### src/rtl/de_lugish_exponentiation_pkg.sv
// Shared parameters, state encoding and the log2(1+2^-i) constant table
// for the De Lugish base-2 exponential unit.
package de_lugish_exponentiation_pkg;

  localparam int X_BITS    = 8;
  localparam int Y_BITS    = 16;
  localparam int ITER      = Y_BITS - 1;
  localparam int W         = 24;
  // The accumulator carries two integer bits so an intermediate product can
  // never wrap before the final saturation stage sees it.
  localparam int A_BITS    = W + 2;
  localparam int I_BITS    = $clog2(ITER + 1);
  localparam int DROP_BITS = W - (Y_BITS - 1);

  localparam logic [A_BITS-1:0] A_ONE = A_BITS'(1) << W;

  typedef enum logic [1:0] {
    IDLE,
    BUSY,
    DONE
  } state_t;

  // round(log2(1 + 2^-i) * 2^W) for i = 1..ITER; entry 0 is never selected
  // during an iteration and is kept only so a 4-bit index covers the table.
  localparam logic [W-1:0] L_TABLE [ITER+1] = '{
    24'd0,
    24'd9814042,
    24'd5401057,
    24'd2850868,
    24'd1467383,
    24'd744810,
    24'd375270,
    24'd188362,
    24'd94364,
    24'd47228,
    24'd23626,
    24'd11816,
    24'd5909,
    24'd2954,
    24'd1477,
    24'd739
  };

endpackage

### src/rtl/de_lugish_step.sv
// One combinational shift-and-add iteration: conditionally retire L_i from
// the residual and multiply the accumulator by (1 + 2^-i).
module de_lugish_step
  import de_lugish_exponentiation_pkg::*;
(
  input  logic [W-1:0]      r_i,
  input  logic [A_BITS-1:0] a_i,
  input  logic [I_BITS-1:0] idx_i,
  output logic [W-1:0]      r_o,
  output logic [A_BITS-1:0] a_o
);

  logic [W-1:0] lConst;

  // Compare the residual against L_i and apply the subtract / shift-add pair
  // only when the residual can absorb it, keeping r non-negative throughout.
  always_comb begin
    lConst = L_TABLE[idx_i];
    r_o    = r_i;
    a_o    = a_i;
    if (r_i >= lConst) begin
      r_o = r_i - lConst;
      a_o = a_i + (a_i >> idx_i);
    end
  end

endmodule

### src/rtl/de_lugish_exponentiation.sv
// Iterative y = 2^x converter (U0.8 in, U1.15 out) with ready/valid on both
// sides; one De Lugish iteration per clock, then a rounding/output stage.
module de_lugish_exponentiation
  import de_lugish_exponentiation_pkg::*;
(
  input  logic              clk,
  input  logic              rstn,
  input  logic [X_BITS-1:0] data_in,
  input  logic              data_in_valid,
  output logic              data_in_enable,
  output logic [Y_BITS-1:0] data_out,
  output logic              data_out_valid,
  input  logic              data_out_enable
);

  state_t              state_q, state_d;
  logic [W-1:0]        residual_q, residual_d;
  logic [A_BITS-1:0]   accum_q, accum_d;
  logic [I_BITS-1:0]   iterIdx_q, iterIdx_d;
  logic [Y_BITS-1:0]   outData_q, outData_d;
  logic                outValid_q, outValid_d;

  logic [W-1:0]        stepR;
  logic [A_BITS-1:0]   stepA;
  logic [A_BITS:0]     roundSum;
  logic [A_BITS:0]     roundShift;
  logic [Y_BITS-1:0]   roundedOut;

  de_lugish_step u_step (
    .r_i   (residual_q),
    .a_i   (accum_q),
    .idx_i (iterIdx_q),
    .r_o   (stepR),
    .a_o   (stepA)
  );

  // Round the accumulator to 15 fractional bits (half-up) and clamp to
  // all-ones if the rounding would carry into the integer bit above U1.15.
  always_comb begin
    roundSum   = {1'b0, accum_q} + ((A_BITS + 1)'(1) << (DROP_BITS - 1));
    roundShift = roundSum >> DROP_BITS;
    if (|roundShift[A_BITS:Y_BITS]) begin
      roundedOut = '1;
    end else begin
      roundedOut = roundShift[Y_BITS-1:0];
    end
  end

  // Next-state and datapath control. DONE spends its first cycle latching the
  // rounded result, then holds it with valid high until the consumer takes it.
  always_comb begin
    state_d    = state_q;
    residual_d = residual_q;
    accum_d    = accum_q;
    iterIdx_d  = iterIdx_q;
    outData_d  = outData_q;
    outValid_d = outValid_q;
    case (state_q)
      IDLE: begin
        if (data_in_valid) begin
          residual_d = {data_in, {(W - X_BITS){1'b0}}};
          accum_d    = A_ONE;
          iterIdx_d  = I_BITS'(1);
          state_d    = BUSY;
        end
      end
      BUSY: begin
        residual_d = stepR;
        accum_d    = stepA;
        iterIdx_d  = iterIdx_q + 1'b1;
        if (iterIdx_q == I_BITS'(ITER)) begin
          iterIdx_d = '0;
          state_d   = DONE;
        end
      end
      DONE: begin
        if (!outValid_q) begin
          outData_d  = roundedOut;
          outValid_d = 1'b1;
        end else if (data_out_enable) begin
          outValid_d = 1'b0;
          state_d    = IDLE;
        end
      end
      default: begin
        state_d = IDLE;
      end
    endcase
  end

  // State and datapath registers; reset aborts any computation in flight.
  always_ff @(posedge clk or posedge rstn) begin
    if (rstn) begin
      state_q    <= IDLE;
      residual_q <= '0;
      accum_q    <= '0;
      iterIdx_q  <= '0;
      outData_q  <= '0;
      outValid_q <= 1'b0;
    end else begin
      state_q    <= state_d;
      residual_q <= residual_d;
      accum_q    <= accum_d;
      iterIdx_q  <= iterIdx_d;
      outData_q  <= outData_d;
      outValid_q <= outValid_d;
    end
  end

  assign data_in_enable = (state_q == IDLE);
  assign data_out_valid = outValid_q;
  assign data_out       = outData_q;

endmodule

### config.mk
export PLATFORM = ihp-sg13g2
export DESIGN_NAME = de_lugish_exponentiation
export DESIGN_NICKNAME = d
export VERILOG_FILES = /design/src/rtl/de_lugish_exponentiation_pkg.sv /design/src/rtl/de_lugish_step.sv /design/src/rtl/de_lugish_exponentiation.sv
export SDC_FILE = /design/constraint.sdc
export NUM_CORES = 1
export LEC_CHECK = 0
export ABC_AREA = 0
export CELL_PAD_IN_SITES_DETAIL_PLACEMENT = 0
export CELL_PAD_IN_SITES_GLOBAL_PLACEMENT = 1
export CORE_MARGIN = 24
export CORE_UTILIZATION = 35
export CTS_CLUSTER_SIZE = 8
export DETAILED_ROUTE_END_ITERATION = 12
export DONT_BUFFER_PORTS = 1
export PLACE_DENSITY = 0.72
export SYNTH_ARGS = -nofsm -noshare
export SYNTH_HDL_FRONTEND = slang
export SYNTH_SLANG_ARGS = --single-unit
### constraint.sdc
create_clock -name clk -period 6.1 [get_ports clk]
set_input_delay 1.22 -clock clk [delete_from_list [all_inputs] [get_ports clk]]
set_output_delay 1.22 -clock clk [all_outputs]
set_load 0.005 [all_outputs]
==> flow_summary.ini, run 1 <==
[run_status]
outcome = finished, violations left
violations = fanout limit

[logic_synthesis]
avgSynthCellArea_sq_um = 13.0
synth_area_sq_mm = 0.0159
syn-num-nets = 1237
syn_inst = 1225
ys_ff_latch = 73
synth_top_cells_by_area = dfrbpq_1 (22%), mux4_1 (7.7%), o21ai_1 (7.0%)
yosys_warnings = 1
yosysMostFrequentCell = o21ai_1
netlist.area_leader.share = 0.225
synth_cell_types = 39
netlist_top_cells_count = o21ai_1 (123), nor2_1 (111), nand2_1 (104)
synth_flop_cell = dfrbpq_1
yosysTopAreaCell = dfrbpq_1
synth-seq-area-share = 0.225

[cts]
htree_levels = 4
cts_tree = done
clk_path_buf_depth = 2
path_clk_slew_ps = 30
cts.sinks = 73
worstSkewPairLatency_ps = 300
hold_buffers = 0
root_buffer = buf_8
cts_post_setup_buffers_inserted = 0
cts_buffers = 17
cts_resized = 0

[worst_setup_path]
critPathLaunch = iterIdx_q[0]$_DFFE_PP0P_
crit_path_frequent_cell = a221oi_1
critPathMaxStageDelay_ps = 410
cp.required_ps = 6280
rr_worst_depth = 20
crit_arrival_ps = 4540
crit_family = compound AO/OA/AOI/OAI gates
r2r_slack_ps = 1740
path_buf_inv = 4
start_kind = flop
critPathKind = flop to flop
reg2reg_from = iterIdx_q[0]$_DFFE_PP0P_
end_kind = flop
crit_slowest_cell = a221oi_1
crit_chain = buf_1 > buf_1 > buf_1 > buf_1 > mux2_1 > mux4_1 > a22oi_1 > a221oi_1 > a221oi_1 > a21oi_2 > a221oi_1 > nor4_1 > or3_1 > a221oi_1 > nor3_1 > nor3_2 > nand3_1 > mux2_1 > a221oi_1 > a21o_1
r2r_end = accum_q[25]$_DFFE_PP0P_
cp_max_fo = 8

[global_routing]
grt_pass1_wl_mm = 59.5
first_global_vias = 8827
antenna_found_initial = 0
overflow = 0
grt_max_degree = 17
gr-usage-all-layers = 0.0737

[timing]
tightestPinTransition_ps = 426
drv_fanout = 1
fin_setup_tns_ps = 0
finClkSkew_ps = 3.53
fin_crit_ps = 4360
slew_headroom = 0.830
rsz0062_at_grt = false
max_freq_mhz = 229
slew_violations = 0
finalCritPeriodShare = 0.715
setup_violations = 0
hold_violations = 0

[die]
fp.dieH_um = 261
coreArea_sq_mm = 0.0443
die_w_um = 261
io_pins = 30
tap_cells = 0
die_area_sq_mm = 0.0682
initial_core_util = 0.359
num_rows = 55

[finish]
num_antenna_cells = 0
drive_above_1_share = 0.0233
synthToLayoutAreaGrowth_pct = 1.25
num-fill-cells = 2977
nets = 1250

[routing]
viasPerCell = 7.21
dr.pass1.iters = 5
route.detailed.wl_per_inst_um = 31.1
drt_iter0_markers = 543
drc = 0
routed_wl_mm = 38.6
vias = 8965
antenna_left = 0

[placed_design]
routabilityCongestion = 0.473
io_buffer_count = 0
place_hpwl_mm = 30.6

[min_path]
min_to = data_out[11]$_DFFE_PP0P_
min_path_cells = 2
hold_path_class = flop to flop
hold_start = data_out[11]$_DFFE_PP0P_

[flow_run]
cap_violations = 0
## cells by family after synthesis
group,count (synthesis),share of synthesized area
AND/OR/NAND/NOR,473,0.262
XOR/XNOR,48,0.0438
buffers and inverters,210,0.122
AO/OA/AOI/OAI,350,0.226
multiplexers,71,0.121
flip-flops,73,0.225
## sequential cells by signal, summed over array words and instances, names as in the netlist
name / count
accum_q: 26
residual_q: 24
data_out: 16
iterIdx_q: 4
state_q: 2
data_out_valid: 1
## per-stage QoR
step	cell area (sq um)	hold WS (ps)	instances	utilization	worst slack, ps
after detailed placement	15300	314	1219	0.346	1780
after floorplan	15900	278	1225	-	3210
final	16100	317	1243	0.364	1740
after global routing	16100	336	1243	0.364	1360
after CTS	16100	324	1243	0.364	1750
after global placement	15300	309	1219	0.346	1880
## cell usage in the layout (no fill, tap or decap)
master    instances
nand3b_1         21
nand2b_2          1
nor4_1            9
inv_2             2
or3_1            10
or2_1            16
nor2b_2           1
o21ai_1         123
nand2_1         104
xor2_1           11
nand3_1          50
dfrbpq_1         73
nand2b_1         33
a21oi_1          88
nor4_2            1
nand4_1          20
xnor2_1          37
inv_4             1
nor2_1          111
and3_1           12
nor2b_1          13
buf_16           16
a22oi_1          75
nor3_2            1
buf_1           129
and4_1            2
inv_1            79
or4_1             4
nor2_2            1
a221oi_1         28
mux2_1           39
a21o_1           32
nor3_1           28
a21oi_2           4
buf_8             1
and2_1           35
mux4_1           32
## tightest hold or removal path: stages, from the launching register on
cell      delay [ps]
dfrbpq_1         180
inv_1             40
a22oi_1           60
## routing by layer
layer	share of wire	GRT usage	wire (um)	vias to the layer above
Metal5	0.00065	0	25	-
Metal4	0.038	0.000629	1470	5
Metal3	0.47	0.124	18300	267
Metal2	0.49	0.175	18800	4245
Metal1	-	-	-	4448
## worst max-delay path by stage
| stage | endpoint | slack (ps) | cells past startpoint |
|---|---|---|---|
| after floorplan | accum_q[25]$_DFFE_PP0P_ | 3210 | 21 |
| after global placement | accum_q[25]$_DFFE_PP0P_ | 1880 | 20 |
| after detailed placement | accum_q[25]$_DFFE_PP0P_ | 1780 | 20 |
| after CTS | accum_q[25]$_DFFE_PP0P_ | 1750 | 20 |
| after global routing | accum_q[25]$_DFFE_PP0P_ | 1360 | 20 |
| final | accum_q[25]$_DFFE_PP0P_ | 1740 | 20 |
## area by class of cell
cell class | instances | area (sq um) | share of cell area
Clock inverter | 7 | 38.1 | 0.00236
Sequential cell | 73 | 3580 | 0.222
Multi-Input combinational cell | 942 | 10400 | 0.645
Timing Repair Buffer | 129 | 936 | 0.0581
Inverter | 75 | 417 | 0.0259
Clock buffer | 17 | 749 | 0.0465
Power of run 1 is not shown: default switching activity piles up to over one toggle a cycle in this logic, so the estimate is an artifact.
==> run 2: changes to the inputs <==
--- a/config.mk
+++ b/config.mk
@@ -13,7 +13,7 @@
 export CTS_CLUSTER_SIZE = 8
 export DETAILED_ROUTE_END_ITERATION = 12
 export DONT_BUFFER_PORTS = 1
-export PLACE_DENSITY = 0.72
+export PLACE_DENSITY = 0.74
 export SYNTH_ARGS = -nofsm -noshare
 export SYNTH_HDL_FRONTEND = slang
 export SYNTH_SLANG_ARGS = --single-unit
==> constraint.sdc (replaced) <==
create_clock -name clk -period 3.93 [get_ports clk]
set_input_delay 0.786 -clock clk [delete_from_list [all_inputs] [get_ports clk]]
set_output_delay 0.786 -clock clk [all_outputs]
set_load 0.005 [all_outputs]
==> flow_summary.ini, run 2 (synthesized netlist as in run 1, its figures left out) <==
[run_status]
outcome = finished, violations left
violations = fanout limit

[timing]
slew_violations = 0
finClkSkew_ps = 12.4
hold_violations = 0
slew_headroom = 0.748
max_freq_mhz = 273
drv_fanout = 1
fin_setup_tns_ps = 0
fin_crit_ps = 3660
rsz0062_at_grt = false
setup_violations = 0
finalCritPeriodShare = 0.931
tightestPinTransition_ps = 632

[routing]
routed_wl_mm = 38.2
vias = 9066
drc = 0
viasPerCell = 7.12
antenna_left = 0
route.detailed.wl_per_inst_um = 30.0
dr.pass1.iters = 5
drt_iter0_markers = 634

[die]
tap_cells = 0
io_pins = 30
die_area_sq_mm = 0.0682
die_w_um = 261
fp.dieH_um = 261
coreArea_sq_mm = 0.0443
initial_core_util = 0.359
num_rows = 55

[cts]
cts_tree = done
clk_path_buf_depth = 2
path_clk_slew_ps = 30
htree_levels = 4
cts.sinks = 73
worstSkewPairLatency_ps = 300
root_buffer = buf_8
hold_buffers = 0
cts_buffers = 17

[finish]
num-fill-cells = 2919
synthToLayoutAreaGrowth_pct = 2.83
regArea_sq_mm = 0.00358
mostFrequentLayoutCells = buf_1 (144), o21ai_1 (123), nor2_1 (111)
largest_register = accum_q
drive_above_1_share = 0.0353
final_common_cell = buf_1
largest_reg_flops = 26
stdcell_count = 1273
num_antenna_cells = 0
multiInputGateArea_sq_mm = 0.0104
nets = 1280

[worst_setup_path]
cp_max_fo = 8
critPathLaunch = iterIdx_q[1]$_DFFE_PP0P_
rr_worst_depth = 21
reg2reg_from = iterIdx_q[1]$_DFFE_PP0P_
crit_arrival_ps = 3830
r2r_slack_ps = 270
r2r_end = residual_q[6]$_DFFE_PP0P_
cp.required_ps = 4100
end_kind = flop
start_kind = flop
crit_path_end = residual_q[6]$_DFFE_PP0P_
critPathKind = flop to flop

[global_routing]
overflow = 0
grt_pass1_wl_mm = 59.4
gr-usage-all-layers = 0.0734
first_global_vias = 8881
antenna_found_initial = 0
grt_max_degree = 17

[flow_run]
cap_violations = 0

[placed_design]
io_buffer_count = 0
place_hpwl_mm = 30.2
routabilityCongestion = 0.485
dpl.cell_count = 1244

[min_path]
hold_path_class = flop to flop
## run 2: cell types whose count changed in the layout (fill, tap and decap cells not counted)
cell and delta:
buf_2 +15, buf_1 +15, nand2b_1 -1, nand2b_2 +1
## run 2: critical path, cell delays in order, from the launching register on
cell and delay [ps]:
dfrbpq_1 260, buf_2 150, buf_1 180, buf_1 200, o21ai_1 100, a221oi_1 220, or3_1 150, a21o_1 150
nand2_1 120, o21ai_1 190, a21oi_1 60, or4_1 270, a21oi_2 160, nor2_1 100, or4_1 290, nand4_1 80
buf_1 200, and2_1 150, buf_1 150, buf_1 190, or3_1 130, a22oi_1 60
## run 2: through the flow
stage	hold slack, ps	util	setup slack, ps	cell area (sq um)
after global routing	336	0.369	16.2	16400
after detailed placement	313	0.351	269	15500
after global placement	309	0.351	325	15500
after floorplan	278	-	1040	15900
after CTS	320	0.368	258	16300
final	308	0.369	272	16400
## run 2: layer usage
metal,global-route usage,share of wire,wire length (um)
Metal2,0.173,0.48,18400
Metal3,0.124,0.48,18200
Metal4,0.00101,0.042,1600
Metal5,0,0.00034,13
## run 2: final cells by class
type                       count  area share
clock inverter                 7     0.00233
timing repair buffer         159      0.0722
multi-input combinational    942       0.636
clock buffer                  17      0.0458
sequential                    73       0.219
inverter                      75      0.0255
## run 2: worst min-delay path by stage
stage / start / endpoint / slack (ps) / cells after the start
6_report: data_out[11]$_DFFE_PP0P_ / data_out[11]$_DFFE_PP0P_ / 310 / 2
5_1_grt: data_out[11]$_DFFE_PP0P_ / data_out[11]$_DFFE_PP0P_ / 340 / 2
4_1_cts: data_out[9]$_DFFE_PP0P_ / data_out[9]$_DFFE_PP0P_ / 320 / 2
3_5_place_dp: data_out[12]$_DFFE_PP0P_ / data_out[12]$_DFFE_PP0P_ / 310 / 2
3_3_place_gp: data_out[9]$_DFFE_PP0P_ / data_out[9]$_DFFE_PP0P_ / 310 / 2
2_1_floorplan: data_out[15]$_DFFE_PP0P_ / data_out[15]$_DFFE_PP0P_ / 280 / 2
## run 2: repair_timing
item | CTS | global route
setup endpoints to repair | 0 | 24
gates resized for setup | 0 | 3
setup buffers | 0 | 5
Power of run 2 is left out for the same reason.
